### config.mk
export PLATFORM = asap7
export DESIGN_NAME = uart_mult_byte_tx
export DESIGN_NICKNAME = d
export VERILOG_FILES = /design/src/rtl/uart_mult_byte_tx.sv
export SDC_FILE = /design/constraint.sdc
export NUM_CORES = 1
export LEC_CHECK = 0
export BUFFER_PORTS_ARGS = -buffer_cell BUFx4_ASAP7_75t_R
export CORE_MARGIN = 1.5
export CORE_UTILIZATION = 25
export CORNER = BC
export DETAILED_ROUTE_END_ITERATION = 10
export SLEW_MARGIN = 20
export SYNTH_ARGS = -nofsm -noshare
export SYNTH_HDL_FRONTEND = slang
export SYNTH_SLANG_ARGS = --single-unit
### constraint.sdc
# times in ps, capacitances in fF
create_clock -name clk_50M_o -period 189 [get_ports clk_50M_o]
set_clock_uncertainty 20 [all_clocks]
set_input_delay 18.9 -clock clk_50M_o [delete_from_list [all_inputs] [get_ports clk_50M_o]]
set_output_delay 18.9 -clock clk_50M_o [all_outputs]
set_load 0.5 [all_outputs]
### src/rtl/uart_mult_byte_tx.sv
// Packet UART transmitter: frames a latched payload as HEAD, payload bytes, [CRC8], TAIL, each byte 8N1 LSB first.
// Optional feature macro: UART_TX_CRC8_EN inserts a CRC-8/SMBUS byte (over payload only) ahead of TAIL.
module uart_mult_byte_tx #(
  parameter int         CLK_FREQ  = 50000000,
  parameter int         BAUD      = 115200,
  parameter int         NUM_BYTES = 11,
  parameter logic [7:0] HEAD      = 8'hA5,
  parameter logic [7:0] TAIL      = 8'h5A
) (
  input  logic                   clk_50M_o,
  input  logic                   rst_n,
  input  logic                   tx_start,
  input  logic [8*NUM_BYTES-1:0] tx_data,
  output logic                   tx_busy,
  output logic                   tx_done,
  output logic [5:0]             byte_idx,
  output logic                   uart_txd
);

  localparam int            BIT_CNT   = CLK_FREQ / BAUD;
  localparam int            CW        = (BIT_CNT > 1) ? $clog2(BIT_CNT) : 1;
  localparam logic [CW-1:0] BAUD_LAST = CW'(BIT_CNT - 1);
  localparam logic [5:0]    LAST_PAY  = 6'(NUM_BYTES);
`ifdef UART_TX_CRC8_EN
  localparam logic [5:0]    LAST_IDX  = 6'(NUM_BYTES + 2);
`else
  localparam logic [5:0]    LAST_IDX  = 6'(NUM_BYTES + 1);
`endif

  typedef enum logic [2:0] {IDLE, START, DATA, STOP, NEXT} state_t;

  state_t                 state;
  logic [CW-1:0]          baud_cnt;
  logic [2:0]             bit_cnt;
  logic [7:0]             tx_byte;
  logic [8*NUM_BYTES-1:0] shadow;
  logic                   bit_end;

  assign bit_end = (baud_cnt == BAUD_LAST);

`ifdef UART_TX_CRC8_EN
  logic [7:0] crc;
  logic       crc_fb;
  logic       pay_byte;

  // CRC-8/SMBUS consumes each byte MSB first even though the line sends LSB first.
  assign pay_byte = (byte_idx != 6'd0) && (byte_idx <= LAST_PAY);
  assign crc_fb   = crc[7] ^ tx_byte[3'd7 - bit_cnt];
`endif

  always_ff @(posedge clk_50M_o or negedge rst_n) begin
    if (!rst_n) begin
      state    <= IDLE;
      baud_cnt <= '0;
      bit_cnt  <= 3'd0;
      tx_byte  <= 8'h00;
      shadow   <= '0;
      byte_idx <= 6'd0;
      tx_busy  <= 1'b0;
      tx_done  <= 1'b0;
      uart_txd <= 1'b1;
`ifdef UART_TX_CRC8_EN
      crc      <= 8'h00;
`endif
    end else begin
      tx_done <= 1'b0;
      case (state)
        IDLE: begin
          uart_txd <= 1'b1;
          if (tx_start) begin
            shadow   <= tx_data;
            tx_byte  <= HEAD;
            byte_idx <= 6'd0;
            baud_cnt <= '0;
            bit_cnt  <= 3'd0;
            tx_busy  <= 1'b1;
            uart_txd <= 1'b0;
            state    <= START;
`ifdef UART_TX_CRC8_EN
            crc      <= 8'h00;
`endif
          end
        end
        START: begin
          if (bit_end) begin
            baud_cnt <= '0;
            bit_cnt  <= 3'd0;
            uart_txd <= tx_byte[0];
            state    <= DATA;
          end else begin
            baud_cnt <= baud_cnt + 1'b1;
          end
        end
        DATA: begin
          if (bit_end) begin
            baud_cnt <= '0;
`ifdef UART_TX_CRC8_EN
            if (pay_byte) crc <= {crc[6:0], 1'b0} ^ (crc_fb ? 8'h07 : 8'h00);
`endif
            if (bit_cnt == 3'd7) begin
              uart_txd <= 1'b1;
              state    <= STOP;
            end else begin
              bit_cnt  <= bit_cnt + 3'd1;
              uart_txd <= tx_byte[bit_cnt + 3'd1];
            end
          end else begin
            baud_cnt <= baud_cnt + 1'b1;
          end
        end
        STOP: begin
          if (bit_end) begin
            baud_cnt <= '0;
            state    <= NEXT;
          end else begin
            baud_cnt <= baud_cnt + 1'b1;
          end
        end
        NEXT: begin
          baud_cnt <= '0;
          bit_cnt  <= 3'd0;
          if (byte_idx == LAST_IDX) begin
            byte_idx <= 6'd0;
            tx_busy  <= 1'b0;
            tx_done  <= 1'b1;
            uart_txd <= 1'b1;
            state    <= IDLE;
          end else begin
            // Payload is consumed from the bottom of the shadow register, byte 0 first.
            if (byte_idx < LAST_PAY) begin
              tx_byte <= shadow[7:0];
              shadow  <= shadow >> 8;
`ifdef UART_TX_CRC8_EN
            end else if (byte_idx == LAST_PAY) begin
              tx_byte <= crc;
`endif
            end else begin
              tx_byte <= TAIL;
            end
            byte_idx <= byte_idx + 6'd1;
            uart_txd <= 1'b0;
            state    <= START;
          end
        end
        default: begin
          uart_txd <= 1'b1;
          tx_busy  <= 1'b0;
          state    <= IDLE;
        end
      endcase
    end
  end

endmodule

### Word-level counts from Yosys, hierarchy flattened

Cells that the tools add are included.
W data, S select, Z words.

* register bits after elaboration: 120
* input port bits: 91
* output and inout bits: 9
* word-level logic and storage cells: 83

* add/sub/neg operators: 3
* magnitude comparators: 2
* equal/unequal tests: 16
* muxes and demuxes: 38
* bitwise logic cells: 2
* reductions and logical operators: 13

Operators by type and width (count)
* $mux W88: 3
* $pmux W88 S2: 1
* $mux W3: 9
* $pmux W9 S3: 1
* $mux W8: 3
* $mux W9: 2
* $ne A2 B2 Y1 const B: 9
* $pmux W8 S2: 1
* $pmux W3 S5: 1
* $mux W6: 2
* $pmux W3 S4: 1
* $pmux W6 S2: 1
* $mux W1: 10
* $reduce_and A5 Y1: 2
* $add A9 B1 Y9 const B: 1
* $eq A9 B9 Y1 const B: 1
* $reduce_and A3 Y1: 3
* $add A6 B1 Y6 const B: 1
* $eq A3 B2 Y1 const B: 2
* $eq A3 B3 Y1 const B: 2
* $eq A6 B4 Y1 const B: 1
* $lt A6 B4 Y1 const B: 1
* $pmux W1 S5: 1
* $lt A3 B4 Y1 const B: 1
* 12 further kinds: 14

### Longest topological paths before layout

Gate-level depths: netlist of run 1.

* word-level depth: 6
* gate-level depth with buffers: 9
* mapped depth without buffers: 5

### Least setup slack after synthesis of run 1

Ideal clock, no wire load.

* path type: register to register
* start: register state[1]
* end: register shadow[10]
* library setup time: 15.0 ps
* arrival: 176.1 ps
* required time: 154.0 ps
* slack: -22.2 ps
* cell stages (with the launch flop): 10
* buffers on the path: 5
* clock period less this slack: 211.2 ps
* cell sequence: DFFASRHQNx1 -> BUFx6f -> NAND2x2 -> AO21x1 -> BUFx3 -> AO21x1 -> BUFx6f -> BUFx12f -> BUFx12f -> AOI21x1

* cells in the longest elaborated chain, start to end: 3
* elaborated cells between the ends (all ways): 8
* those cells by class: eq/ne: 4; mux: 1; reduce/logical: 3

RTL lines
* start: declaration: RTL line 32 `state_t state;`
* start signal: assignment: RTL line 53 `state <= IDLE;`
* start signal: assignment: RTL line 78 `state <= START;`
* start signal: assignment: RTL line 89 `state <= DATA;`
* $eq A3 B3 Y1 or $logic_not A3 Y1 (tied branches): RTL line 67 `case (state)`
* $ne A2 B2 Y1 (no source line) or $reduce_bool A2 Y1 (tied branches)
* $reduce_and A4 Y1 (no source line)
* end signal: assignment: RTL line 71 `shadow <= tx_data;`
* end signal: assignment: RTL line 132 `shadow <= shadow >> 8;`
* end: declaration: RTL line 36 `logic [8*NUM_BYTES-1:0] shadow;`

Parallel ways exist; a longest one is shown, timed or not.
A chain may end at the register's enable or synchronous reset.

### Final worst setup path of run 1

* start: register state[2]
* end: register shadow[53]

The elaborated chain is that of the path after synthesis.

==> reports/summary.md, run 1 <==
For this design the static power due to leakage is 90.1 nW. Standard cell with the maximum stage delay on the critical path: DFFASRHQNx1_ASAP7_75t_R. The time the worst path needs with I/O delays and setup was 217 ps. The logs give 4 for the number of detailed-routing iterations run before antenna repair and -28 ps for the setup slack on the worst flop-to-flop path. The tool flagged a number of max-cap violations equal to 0. The number of top-level pins came out at 100.

In this run the vertical extent of the chip is 22.2 um. The detailed placement HPWL was 1630 um; the effective utilization at floorplan was 25.5%. The number of design rule violations left after detail routing is 0. The number of diodes came out at 0. The later pin in the worst-skew pair is clocked with a latency of 62 ps.

The share of final-layout standard cells stronger than drive strength 1 was 56.7%; the data required time of the critical path was 215 ps. The worst-case clock buffer depth is 2. Peak per-stage delay on the critical path: 55 ps. Entering global routing, the biggest net connects 36 pins. Xor and xnor fraction of the mapped netlist area: 0.885%. The count of warnings emitted by yosys was 1; the number of buffers inserted during clock tree synthesis was 17. For the pin with the worst max-slew slack, the measured transition is 129 ps. The die covers 493 um2.

After Yosys synthesis, and, or, nand and nor cells account for 14.1% of the synthesized area. Cell repeated most along the worst path: AOI21x1_ASAP7_75t_R. The relative slew slack was 59.7%; the depth of the CTS H-tree was 4. TritonCTS built the clock tree.

The signal on the critical path passes through BUFx3 > AOI21x1 > OA21x2 > BUFx6f > OA211x2 > AOI21x1. Setup repair after global routing could not meet its margin everywhere. Clock-pin slew was measured on the worst setup and hold paths at 12 ps.

After detailed routing, the average wire length per cell comes to 1.85 um. The floorplan has 70 rows. The arrival time reported for the critical path endpoint was 243 ps. The tools report the number of global-route vias before repair as 7317. The clock root buffer is BUFx4_ASAP7_75t_R.

Dividing the final minimum period by the clock period gives 115%. The final reports fail on setup timing. Total routed wirelength: 2450 um. Measured along the x axis, the die boundary spans 22.2 um. Compared with the post-synthesis result, the final layout area differs by 60.8%. Among all flip-flop cells after synthesis, the most frequent one is DFFASRHQNx1_ASAP7_75t_R. The tools report the cell count after synthesis as 579.

The run gives 8.66 mV as the peak supply drop. After global routing the overflow that remains totals 0. The share of synthesized cell area in full adder, half adder and majority cells was 0%; the global-route total usage across every layer was 5.79%. Sorting the synthesized cells by how often they occur yields DFFASRHQNx1_ASAP7_75t_R (120), AOI21x1_ASAP7_75t_R (89), NAND2x1_ASAP7_75t_R (89), OA211x2_ASAP7_75t_R (80), INVx1_ASAP7_75t_R (30). The post-route antenna net violation count is 0. The first global-routing pass estimated 3690 um of wire. For the count of different cell masters after synthesis, the log shows 34. Once layout is complete, the utilization of the core stands at 40.9%.

A synthesized cell averages 0.159 um2. The run gives 0 as the final number of hold-violating endpoints. The least setup slack across all paths after layout came out at -27.9 ps.

Of all nets on the critical path, the largest fanout is 30. The violation count after the first detailed-route iteration came out at 173. The flip-flop and latch count after synthesis was 120; the summed negative setup slack over all endpoints was -2532 ps. Setup violations remaining at the end of the flow were counted as 118. Element type at the critical path start: a register.

The congestion estimate from routability-driven global placement came to 0.538. For this run, the register share of the synthesized area comes to 49.3%. Sort of element at the end of the critical path: a register.

Timing would allow up to 4.61 GHz. The worst hold slack after final layout is 2.32 ps, and the areal power density over the cells is 35500 nW/um2. Using the TritonRoute via totals, the vias-per-cell ratio works out to 6.13. The type of the most critical hold path was primary input to register. The tools report the final number of max-transition violations as 0.

The routed layout has 8085 vias. The proportion of netlist area held by the largest area contributor was 49.3%. Summing the areas of all compound-gate instances in the mapped netlist gives 29.2% of the synthesized area.

The worst setup path is of the register to register kind. After synthesis, the largest family of logic cells by area is compound AO/OA/AOI/OAI gates. Total number of nets in the final design: 1257. The number of input and output port buffers inserted works out to 99. The run finished, with violations left. Most repeated cell in the gate-level netlist after synthesis: DFFASRHQNx1_ASAP7_75t_R.

By area the synthesized netlist is led by DFFASRHQNx1_ASAP7_75t_R (49%), AOI21x1_ASAP7_75t_R (11%), OA211x2_ASAP7_75t_R (10%), NAND2x1_ASAP7_75t_R (8.4%), AO21x1_ASAP7_75t_R (2.2%). The CTS sink count came out at 120. After synthesis, the share of flip-flops with an asynchronous set or reset is 100%.

In this run the standard cell core region covers 362 um2. The cell area that synthesis handed to floorplanning was 92.3 um2. Of all cell types, the one taking the most synthesized area is DFFASRHQNx1_ASAP7_75t_R.
per-layer routing:
layer / global-route usage (%) / share of wire, % / up-vias / routed length [um]
M5: 1.56 / 3.4 / 0 / 82
M1: - / - / 3099 / -
M6: 0 / 0 / 0 / 0
M3: 11.8 / 51 / 362 / 1240
M2: 13.2 / 39 / 4552 / 957
M4: 1.58 / 6.8 / 72 / 166
M7: 0 / 0 / - / 0
cell type report:
class,count,area (um2)
multi-input combinational,382,42.1
sequential,120,45.5
tie,120,5.25
clock buffer,21,4.18
timing repair buffer,495,44.8
clock inverter,11,1.02
fill,1660,214
tap,140,4.08
inverter,30,1.44
through the flow:
stage	cells	cell area, um2	setup WS, ps	total power (W)
6_report	1319	148	-27.9	0.00526
5_1_grt	1319	148	-31.1	0.00544
2_1_floorplan	698	98.0	-21.7	0.00327
4_1_cts	1231	141	-23.5	0.00514
3_5_place_dp	973	116	-21.7	0.00370
3_3_place_gp	973	116	-21.3	0.00369
placed cells by master, fill, tap and decap left out, drive strengths merged, types with 5 or more instances in the layout:
master and n:
AND2 10, AND3 7, AO21 23, AO22 8
AOI21 89, BUF 516, DFFASRHQN 120, INV 41
NAND2 90, NOR2 13, OA21 13, OA211 80
OAI21 10, OR3 8, OR4 5, TIEHI 120
where the power goes:
| part | switching [W] | internal [W] |
|---|---|---|
| sequential | 0.000344 | 0.00155 |
| combinational | 0.00100 | 0.00125 |
| clock | 0.000459 | 0.000654 |
| total | 0.00180 | 0.00346 |
final timing paths:
path	cells past startpoint	to	startpoint
max in group asynchronous	6	shadow[20]	rst_n
max	6	shadow[53]	state[2]
min reg2reg	1	tx_byte[6]	tx_byte[6]
min in group asynchronous	6	baud_cnt[7]	rst_n
max reg2reg	6	shadow[53]	state[2]
min	6	shadow[87]	tx_data[87]
logic make-up (layout without fill, tap and decap cells):
kind of cell,Yosys count,after routing
AO/OA/AOI/OAI,233,233
XOR/XNOR,5,5
buffers and inverters,76,557
flip-flops,120,120
other,1,120
AND/OR/NAND/NOR,144,144
worst max-delay path, delay by kind of cell (launching register included):
kind            cells  cell delay [ps]
buf+inv             2               42
flops               1               55
compound gates      4               79
flip-flops by register name, indices dropped and copies added (netlist names):
| signal | cells |
|---|---|
| tx_byte | 8 |
| byte_idx | 6 |
| bit_cnt | 3 |
| baud_cnt | 9 |
| shadow | 88 |
| tx_done | 1 |
| uart_txd | 1 |
| state | 3 |
| tx_busy | 1 |
timing repair:
action                                 CTS  global route
gates cloned                             4             1
resized for setup                       64            22
endpoints found under the hold margin  216            79
pin swaps                               18            20
hold buffers                           206            79
setup buffers                           17            11
setup endpoints to repair              121           123
(Power assumes the default switching activity.)
==> inputs of run 2 (changes only) <==
--- a/config.mk
+++ b/config.mk
@@ -5,6 +5,7 @@
 export SDC_FILE = /design/constraint.sdc
 export NUM_CORES = 1
 export LEC_CHECK = 0
+export ABC_AREA = 1
 export BUFFER_PORTS_ARGS = -buffer_cell BUFx4_ASAP7_75t_R
 export CORE_MARGIN = 1.5
 export CORE_UTILIZATION = 25
==> reports/summary.md, run 2 <==
The weighted congestion at the end of routability-driven global placement was 0.550 (was 0.538). The transition time of the tightest slew-check pin came out at 68.2 ps (was 129 ps). The clock root buffer is BUFx4_ASAP7_75t_R (unchanged). The logs give 46.8% (was 49.3%) for the share of the yosys chip area belonging to registers and 1660 um (was 1630 um) for the detailed placement HPWL.

Clock slew seen by the registers of the worst setup and hold paths: 12 ps (about the same). The cell count after synthesis is 685 (was 579), and the total number of nets in the final design is 1377 (was 1257). The logs give -31 ps (was -28 ps) for the setup slack on the worst flop-to-flop path and 0 (unchanged) for the number of design rule violations left after detail routing. The data required time of the critical path is 218 ps (was 215 ps), and the depth of the CTS H-tree is 4 (unchanged). For the achievable frequency, the log shows 4.55 GHz (was 4.61 GHz). The run gives 100 (unchanged) as the number of top-level pins. Worst-case clock buffer depth: 2 (unchanged). The switching share of total power works out to 34.9% (was 34.2%). The wire length per cell was 1.79 um (was 1.85 um); the time the worst path needs with I/O delays and setup was 220 ps (was 217 ps). Registers with the highest flip-flop counts: shadow (88), baud_cnt (9), tx_byte (8) (unchanged). For the share of total power in sequential cells, the log shows 33.3% (was 36.0%). For the switching power, the log shows 0.00202 W (was 0.00180 W). The logs give 8.63 mV (was 8.66 mV) for the peak supply drop and 0 (unchanged) for the post-route antenna net violation count. Leading register cell type out of synthesis: DFFASRHQNx1_ASAP7_75t_R (unchanged). The count of warnings emitted by yosys was 1 (unchanged); the number of global-route vias before repair was 7723 (was 7317). The run gives 0 (unchanged) as the max-capacitance violation count. The number of input and output port buffers inserted was 99 (unchanged); the number of diodes was 0 (unchanged). The horizontal extent of the die works out to 22.7 um (was 22.2 um).

Violations in the final reports: setup timing (unchanged). The areal power density over the cells was 37300 nW/um2 (was 35500 nW/um2). The count of different cell masters after synthesis was 31 (was 34); the share of final-layout standard cells stronger than drive strength 1 was 51.7% (was 56.7%). The top fanout value on the critical path is 9 (was 30). The effective utilization at floorplan was 25.4% (was 25.5%); the final worst-path cycle share was 116% (was 115%).

The overall overflow remaining after global route is 0 (unchanged), and the total routed wirelength is 2580 um (was 2450 um). The fraction of registers with async set/reset came out at 100% (unchanged). Number of detailed-routing iterations run before antenna repair: 4 (unchanged). The violation count after the first detailed-route iteration was 133 (was 173). Classification of the worst setup path: register to register (unchanged).

Least setup slack across all paths after layout: -30.7 ps (was -27.9 ps). Ranking of synthesized cells by instance count: DFFASRHQNx1_ASAP7_75t_R (120), NAND2x1_ASAP7_75t_R (102), NOR2x1_ASAP7_75t_R (99), AO21x1_ASAP7_75t_R (88), OA21x2_ASAP7_75t_R (83) (was DFFASRHQNx1_ASAP7_75t_R (120), AOI21x1_ASAP7_75t_R (89), NAND2x1_ASAP7_75t_R (89), OA211x2_ASAP7_75t_R (80), INVx1_ASAP7_75t_R (30)). The layout-stage area growth over the synthesis result is 59.1% (was 60.8%). The sort of element at the end of the critical path is a register (unchanged). The tools report the count of endpoints failing setup in the final report as 116 (was 118).

The element type at the critical path start is a register (unchanged). The flip-flop and latch count after synthesis works out to 120 (unchanged). The register ranked first by flip-flop count is shadow (unchanged). The logs give 0 (unchanged) for the final number of hold-violating endpoints and 97.2 um2 (was 92.3 um2) for the cell area after technology mapping. The run finished, with violations left. The CTS sink count is 120 (unchanged). For the combinational group share of total power, the log shows 47.8% (was 42.8%).

The final number of max-transition violations is 0 (unchanged). The flip-flop count of the largest register, all copies and words added came out at 88 (unchanged). The power share of the clock group was 18.9% (was 21.1%). Most used cells in the layout excluding fill and tap cells: BUFx2_ASAP7_75t_R (283), DFFASRHQNx1_ASAP7_75t_R (120), TIEHIx1_ASAP7_75t_R (120) (was BUFx2_ASAP7_75t_R (285), DFFASRHQNx1_ASAP7_75t_R (120), TIEHIx1_ASAP7_75t_R (120)). Area contributors post-synth: DFFASRHQNx1_ASAP7_75t_R (47%), NAND2x1_ASAP7_75t_R (9.2%), NOR2x1_ASAP7_75t_R (8.9%), OA21x2_ASAP7_75t_R (8.7%), AO21x1_ASAP7_75t_R (7.9%) (was DFFASRHQNx1_ASAP7_75t_R (49%), AOI21x1_ASAP7_75t_R (11%), OA211x2_ASAP7_75t_R (10%), NAND2x1_ASAP7_75t_R (8.4%), AO21x1_ASAP7_75t_R (2.2%)). The summed negative setup slack over all endpoints is -2441 ps (was -2532 ps), and the largest net degree at the start of global routing is 39 (was 36). Cell internal power dissipation: 0.00375 W (was 0.00346 W).

Most repeated cell in the gate-level netlist after synthesis: DFFASRHQNx1_ASAP7_75t_R (unchanged). The logs give 63 ps (was 62 ps) for the clock latency at the later pin of the worst-skew pair and 8462 (was 8085) for the total number of vias. The logs give 17 (unchanged) for the number of buffers inserted during clock tree synthesis and 1746 (was 1660) for the count of fill cells added during filler insertion. For the cell leakage power, the log shows 91.1 nW (was 90.1 nW). TritonCTS built the clock tree. The arrival time reported for the critical path endpoint is 249 ps (was 243 ps). The cell taking the most area after synthesis was DFFASRHQNx1_ASAP7_75t_R (unchanged). The number of vias per cell is 5.87 (was 6.13), and the area of the die is 516 um2 (was 493 um2). Type of the most critical hold path: primary input to register (unchanged). Synthesized area per cell: 0.142 um2 (was 0.159 um2). The most common cell after layout, fill and taps aside is BUFx2_ASAP7_75t_R (unchanged).

The core footprint was 382 um2 (was 362 um2). The proportion of netlist area held by the largest area contributor came out at 46.8% (was 49.3%). The total number of placement rows is 72 (was 70).

Die extent in y: 22.7 um (was 22.2 um). Setup repair after global routing could not meet its margin everywhere. The run gives 40.5% (was 40.9%) as the share of the core filled with cells in the final layout. The relative slew slack is 78.7% (was 59.7%). Global-route total usage across every layer: 5.87% (was 5.79%).

The first-pass GRT wire length came out at 3860 um (was 3690 um).
-- run 2: cell count changes after synthesis, moves of 13 or more --
cell                 delta
OA21x2_ASAP7_75t_R     +70
BUFx3_ASAP7_75t_R      -15
INVx1_ASAP7_75t_R      +20
NAND2x1_ASAP7_75t_R    +13
AO21x1_ASAP7_75t_R     +65
NOR2x1_ASAP7_75t_R     +87
AOI21x1_ASAP7_75t_R    -73
OA211x2_ASAP7_75t_R    -80
-- run 2: layer usage --
metal / wire length (um) / part of all wire [%] / vias to the layer above / global-route usage [%]
M6: 3 / 0.12 / 0 / 0
M4: 196 / 7.6 / 67 / 2.10
M3: 1290 / 50 / 403 / 12.0
M2: 1010 / 39 / 4665 / 13.0
M1: - / - / 3325 / -
M5: 73 / 2.8 / 2 / 1.51
M7: 0 / 0 / - / 0
-- run 2: area by class of cell --
type | instances | area (um2) | area share (%)
clock buffer | 21 | 4.18 | 2.71
clock inverter | 9 | 0.787 | 0.509
inverter | 52 | 2.62 | 1.70
multi-input combinational | 474 | 47.1 | 30.5
sequential | 120 | 45.5 | 29.4
tap | 144 | 4.20 | 2.72
tie | 120 | 5.25 | 3.39
timing repair buffer | 501 | 45.0 | 29.1
-- run 2: critical path, stage by stage (launching register included) --
cell                     delay, ps
DFFASRHQNx1_ASAP7_75t_R         45
NOR2x1_ASAP7_75t_R              14
INVx1_ASAP7_75t_R               11
NAND2x1_ASAP7_75t_R             10
AOI21x1_ASAP7_75t_R             12
OAI21x1_ASAP7_75t_R             13
BUFx6f_ASAP7_75t_R              19
BUFx3_ASAP7_75t_R               17
BUFx12f_ASAP7_75t_R             14
NAND2x1_ASAP7_75t_R              9
OA21x2_ASAP7_75t_R              17
-- run 2: power by group through the flow --
stage	Clock, W	Sequential, W	Combinational (W)
2_1_floorplan	0	0.00189	0.00183
3_3_place_gp	0	0.00193	0.00223
3_5_place_dp	0	0.00193	0.00225
4_1_cts	0.00110	0.00192	0.00255
5_1_grt	0.00114	0.00194	0.00288
6_report	0.00109	0.00192	0.00276
-- run 2: final timing paths --
path | from | to | cells past startpoint
max | byte_idx[1] | shadow[56] | 10
min | tx_data[42] | shadow[42] | 6
max reg2reg | byte_idx[1] | shadow[56] | 10
min reg2reg | tx_byte[3] | tx_byte[3] | 1
max in group asynchronous | rst_n | shadow[85] | 7
min in group asynchronous | rst_n | baud_cnt[4] | 6
-- run 2: logic make-up after synthesis --
group,synth area share (%)
DFF,46.8
xor gates and xnor gates,0.825
AOI/OAI and AO/OA,24.0
and+or+nand+nor,22.4
other,0.0450
buffers and inverters,5.86
-- run 2: through the flow --
stage / cells / hold slack, ps / instance area, um2 / setup slack (ps) / power (W)
finish: 1441 / 3.46 / 155 / -30.7 / 0.00577
global route: 1441 / 0.174 / 155 / -37.2 / 0.00596
CTS: 1360 / -21.8 / 147 / -22.1 / 0.00557
detailed placement: 1080 / 7.95 / 122 / -19.8 / 0.00418
global placement: 1080 / 7.99 / 122 / -19.5 / 0.00416
floorplan: 804 / -26.9 / 103 / -44.3 / 0.00372
-- run 2: timing repair --
action | in CTS | in global routing
setup endpoints to repair | 117 | 123
setup buffers | 16 | 20
resized for setup | 38 | 44
gates cloned | 7 | 4
hold endpoints to repair | 230 | 73
pin swaps | 11 | 17
hold buffers | 227 | 59
==> inputs of run 3 (changes only) <==
--- a/config.mk
+++ b/config.mk
@@ -7,10 +7,13 @@
 export LEC_CHECK = 0
 export ABC_AREA = 1
 export BUFFER_PORTS_ARGS = -buffer_cell BUFx4_ASAP7_75t_R
+export CELL_PAD_IN_SITES_DETAIL_PLACEMENT = 1
+export CELL_PAD_IN_SITES_GLOBAL_PLACEMENT = 1
 export CORE_MARGIN = 1.5
 export CORE_UTILIZATION = 25
 export CORNER = BC
 export DETAILED_ROUTE_END_ITERATION = 10
+export PLACE_DENSITY_LB_ADDON = 0.1
 export SLEW_MARGIN = 20
 export SYNTH_ARGS = -nofsm -noshare
 export SYNTH_HDL_FRONTEND = slang
==> reports/summary.md, run 3 (synthesis results as in run 2) <==
The path depth of the worst reg2reg path came out at 9 (was 10). The peak per-stage delay on the critical path came out at 44 ps (was 45 ps). The tools report the count of fill cells added during filler insertion as 2436 (was 1746). Element type at the critical path start: a register (unchanged). The areal power density over the cells works out to 38000 nW/um2 (was 37300 nW/um2). The standard cell with the maximum stage delay on the critical path was DFFASRHQNx1_ASAP7_75t_R (unchanged).

The weighted congestion at the end of routability-driven global placement is 0.529 (was 0.550), and the post-route antenna net violation count is 0 (unchanged). Worst min-delay path startpoint: tx_data[2] (was tx_data[42]). The number of vias per cell is 5.79 (was 5.87). The final worst-path cycle share was 116% (about the same); the routed length on M4 was 126 um (was 196 um). The run gives 1360 um (was 1290 um) as the wire length on M3.

The tools report the count of endpoints failing setup in the final report as 116 (unchanged). The effective utilization at floorplan was 25.4% (unchanged). The worst setup path startpoint is byte_idx[1] (unchanged). The logs give 90.9 nW (was 91.1 nW) for the cell leakage power and 1150 um (was 1010 um) for the post-route M2 wirelength.

The total number of vias came out at 8256 (was 8462). The largest net degree at the start of global routing came out at 32 (was 39). The tools report the total area of multi-input combinational cells as 47.7 um2 (was 47.1 um2).

The number of design rule violations left after detail routing was 0 (unchanged); the clock latency at the later pin of the worst-skew pair was 63 ps (about the same). Most used cells in the layout excluding fill and tap cells: BUFx2_ASAP7_75t_R (284), DFFASRHQNx1_ASAP7_75t_R (120), TIEHIx1_ASAP7_75t_R (120) (was BUFx2_ASAP7_75t_R (283), DFFASRHQNx1_ASAP7_75t_R (120), TIEHIx1_ASAP7_75t_R (120)). Beginning of the worst register-to-register path: byte_idx[1] (unchanged).

The tools report the endpoint of the lowest-slack register-to-register path as shadow[45] (was shadow[56]). The type of the most critical hold path was primary input to register (unchanged). The tools report the worst hold slack after final layout as 2.58 ps (was 3.46 ps).

The cell depth of the worst min-delay path is 7 (was 6), and the detailed placement HPWL is 1820 um (was 1660 um). The run gives 1360 (was 1377) as the total number of nets in the final design. The tools report the hold-critical path endpoint as shadow[2] (was shadow[42]).

The most common cell after layout, fill and taps aside was BUFx2_ASAP7_75t_R (unchanged). The number of input and output port buffers inserted works out to 99 (unchanged). The die extent in y is 22.7 um (unchanged).

The classification of the worst setup path is register to register (unchanged). The tools report the core footprint as 382 um2 (unchanged). The flow ran to the end, but the final reports show violations. The post-route total power is 0.00588 W (was 0.00577 W).

The top fanout value on the critical path is 21 (was 9). Cell repeated most along the worst path: NAND2x1_ASAP7_75t_R (unchanged). For the CTS sink count, the log shows 120 (unchanged). The horizontal extent of the die came out at 22.7 um (unchanged). The number of detailed-routing iterations run before antenna repair was 4 (unchanged). The transition time of the tightest slew-check pin was 133 ps (was 68.2 ps).

Clock root buffer: BUFx4_ASAP7_75t_R (unchanged). The overall overflow remaining after global route came out at 0 (unchanged). The logs give 4 (unchanged) for the depth of the CTS H-tree and 217 ps (was 218 ps) for the data required time of the critical path. The relative slew slack is 58.4% (was 78.7%), and the area of the die is 516 um2 (unchanged). Number of diodes: 0 (unchanged). Max-capacitance violation count: 0 (unchanged). The number of top-level pins was 100 (unchanged).

TritonCTS built the clock tree. The violation count after the first detailed-route iteration was 148 (was 133). The first-pass GRT wire length is 4110 um (was 3860 um).

The register area was 45.5 um2 (unchanged); the share of final-layout standard cells stronger than drive strength 1 was 52.2% (was 51.7%). Violations in the final reports: setup timing (unchanged). Crit-path cells: NOR2x1 > INVx1 > NAND2x1 > AOI21x1 > OAI21x1 > BUFx6f > BUFx12f > NAND2x1 > OA21x2 (was NOR2x1 > INVx1 > NAND2x1 > AOI21x1 > OAI21x1 > BUFx6f > BUFx3 > BUFx12f > NAND2x1 > OA21x2).

The peak supply drop is 9.41 mV (was 8.63 mV), and the time the worst path needs with I/O delays and setup is 220 ps (about the same). The achievable frequency was 4.56 GHz (was 4.55 GHz); the total routed wirelength was 2750 um (was 2580 um). The run gives 17 (unchanged) as the number of buffers inserted during clock tree synthesis. Sort of element at the end of the critical path: a register (unchanged). Flip-flop count of the largest register, all copies and words added: 88 (unchanged). The run gives 248 ps (was 249 ps) as the arrival time reported for the critical path endpoint.

The wire length per cell was 1.93 um (was 1.79 um); the final number of max-transition violations was 0 (unchanged). Layout-stage area growth over the synthesis result: 59.2% (was 59.1%). The worst path buffer plus inverter count came out at 3 (was 4).

The setup slack on the worst flop-to-flop path came out at -31 ps (about the same). Setup repair after global routing could not meet its margin everywhere. The run gives 0 (unchanged) as the final number of hold-violating endpoints. The cell type group with the largest total delay on the critical path was buffers and inverters (unchanged). The global-route total usage across every layer is 6.35% (was 5.87%), and the worst-case clock buffer depth is 2 (unchanged). The register ranked first by flip-flop count is shadow (unchanged).

The clock slew seen by the registers of the worst setup and hold paths was 11 ps (was 12 ps). The least setup slack across all paths after layout is -30.5 ps (was -30.7 ps), and the total number of placement rows is 72 (unchanged). The number of global-route vias before repair is 7903 (was 7723). Registers with the highest flip-flop counts: shadow (88), baud_cnt (9), tx_byte (8) (unchanged).
[run 3: worst max-delay path by stage]
stage          slack [ps]  depth (start not counted)         end
2_1_floorplan         -44                          8  shadow[28]
3_3_place_gp          -21                          9  shadow[45]
3_5_place_dp          -23                          9  shadow[44]
4_1_cts               -26                          9  shadow[44]
5_1_grt               -37                          9  shadow[34]
6_report              -31                          9  shadow[45]
[run 3: metrics by stage]
stage	instances	worst slack (ps)	cell area [um2]	utilization, %	TNS, ps
final	1425	-30.5	155	40.5	-2393
after global routing	1425	-37.5	155	40.5	-3313
after CTS	1363	-25.5	149	39.0	-2213
after detailed placement	1086	-22.7	122	31.9	-1754
after global placement	1086	-20.6	122	31.9	-1681
after floorplan	804	-44.3	103	-	-3793
[run 3: power breakdown]
group / internal (W) / switching, W / total (W)
clock network: 0.000804 / 0.000410 / 0.00121
logic: 0.00152 / 0.00122 / 0.00274
registers: 0.00156 / 0.000363 / 0.00192
[run 3: area by class of cell]
type / count / share of cell area, %
Timing Repair Buffer: 483 / 28.3
Clock buffer: 28 / 3.52
Multi-Input combinational cell: 475 / 30.8
Tie cell: 120 / 3.39
Tap cell: 144 / 2.71
Sequential cell: 120 / 29.4
Inverter: 52 / 1.74
Clock inverter: 3 / 0.160
[run 3: worst min-delay path, cell delays in order]
cell	delay [ps]
BUFx2_ASAP7_75t_R	10
BUFx4_ASAP7_75t_R	17
BUFx2_ASAP7_75t_R	13
NOR2x1_ASAP7_75t_R	7
AO21x1_ASAP7_75t_R	11
NOR2x1_ASAP7_75t_R	7
AO21x1_ASAP7_75t_R	13
[run 3: repair_timing]
action                                  in CTS  in global routing
resized for setup                           69                 26
pin swaps                                   23                 19
hold buffers                               228                 54
endpoints found under the setup margin     122                122
cloned                                       4                  1
hold endpoints to repair                   231                 54
setup buffers                               15                  8
[run 3: metal layers]
metal | up-vias | global-route usage, % | share of wire [%]
M5 | 0 | 2.32 | 4.3
M4 | 95 | 1.80 | 4.6
M6 | 0 | 0 | 0
M7 | - | 0 | 0
M3 | 218 | 12.6 | 49
M1 | 3295 | - | -
M2 | 4648 | 14.4 | 42
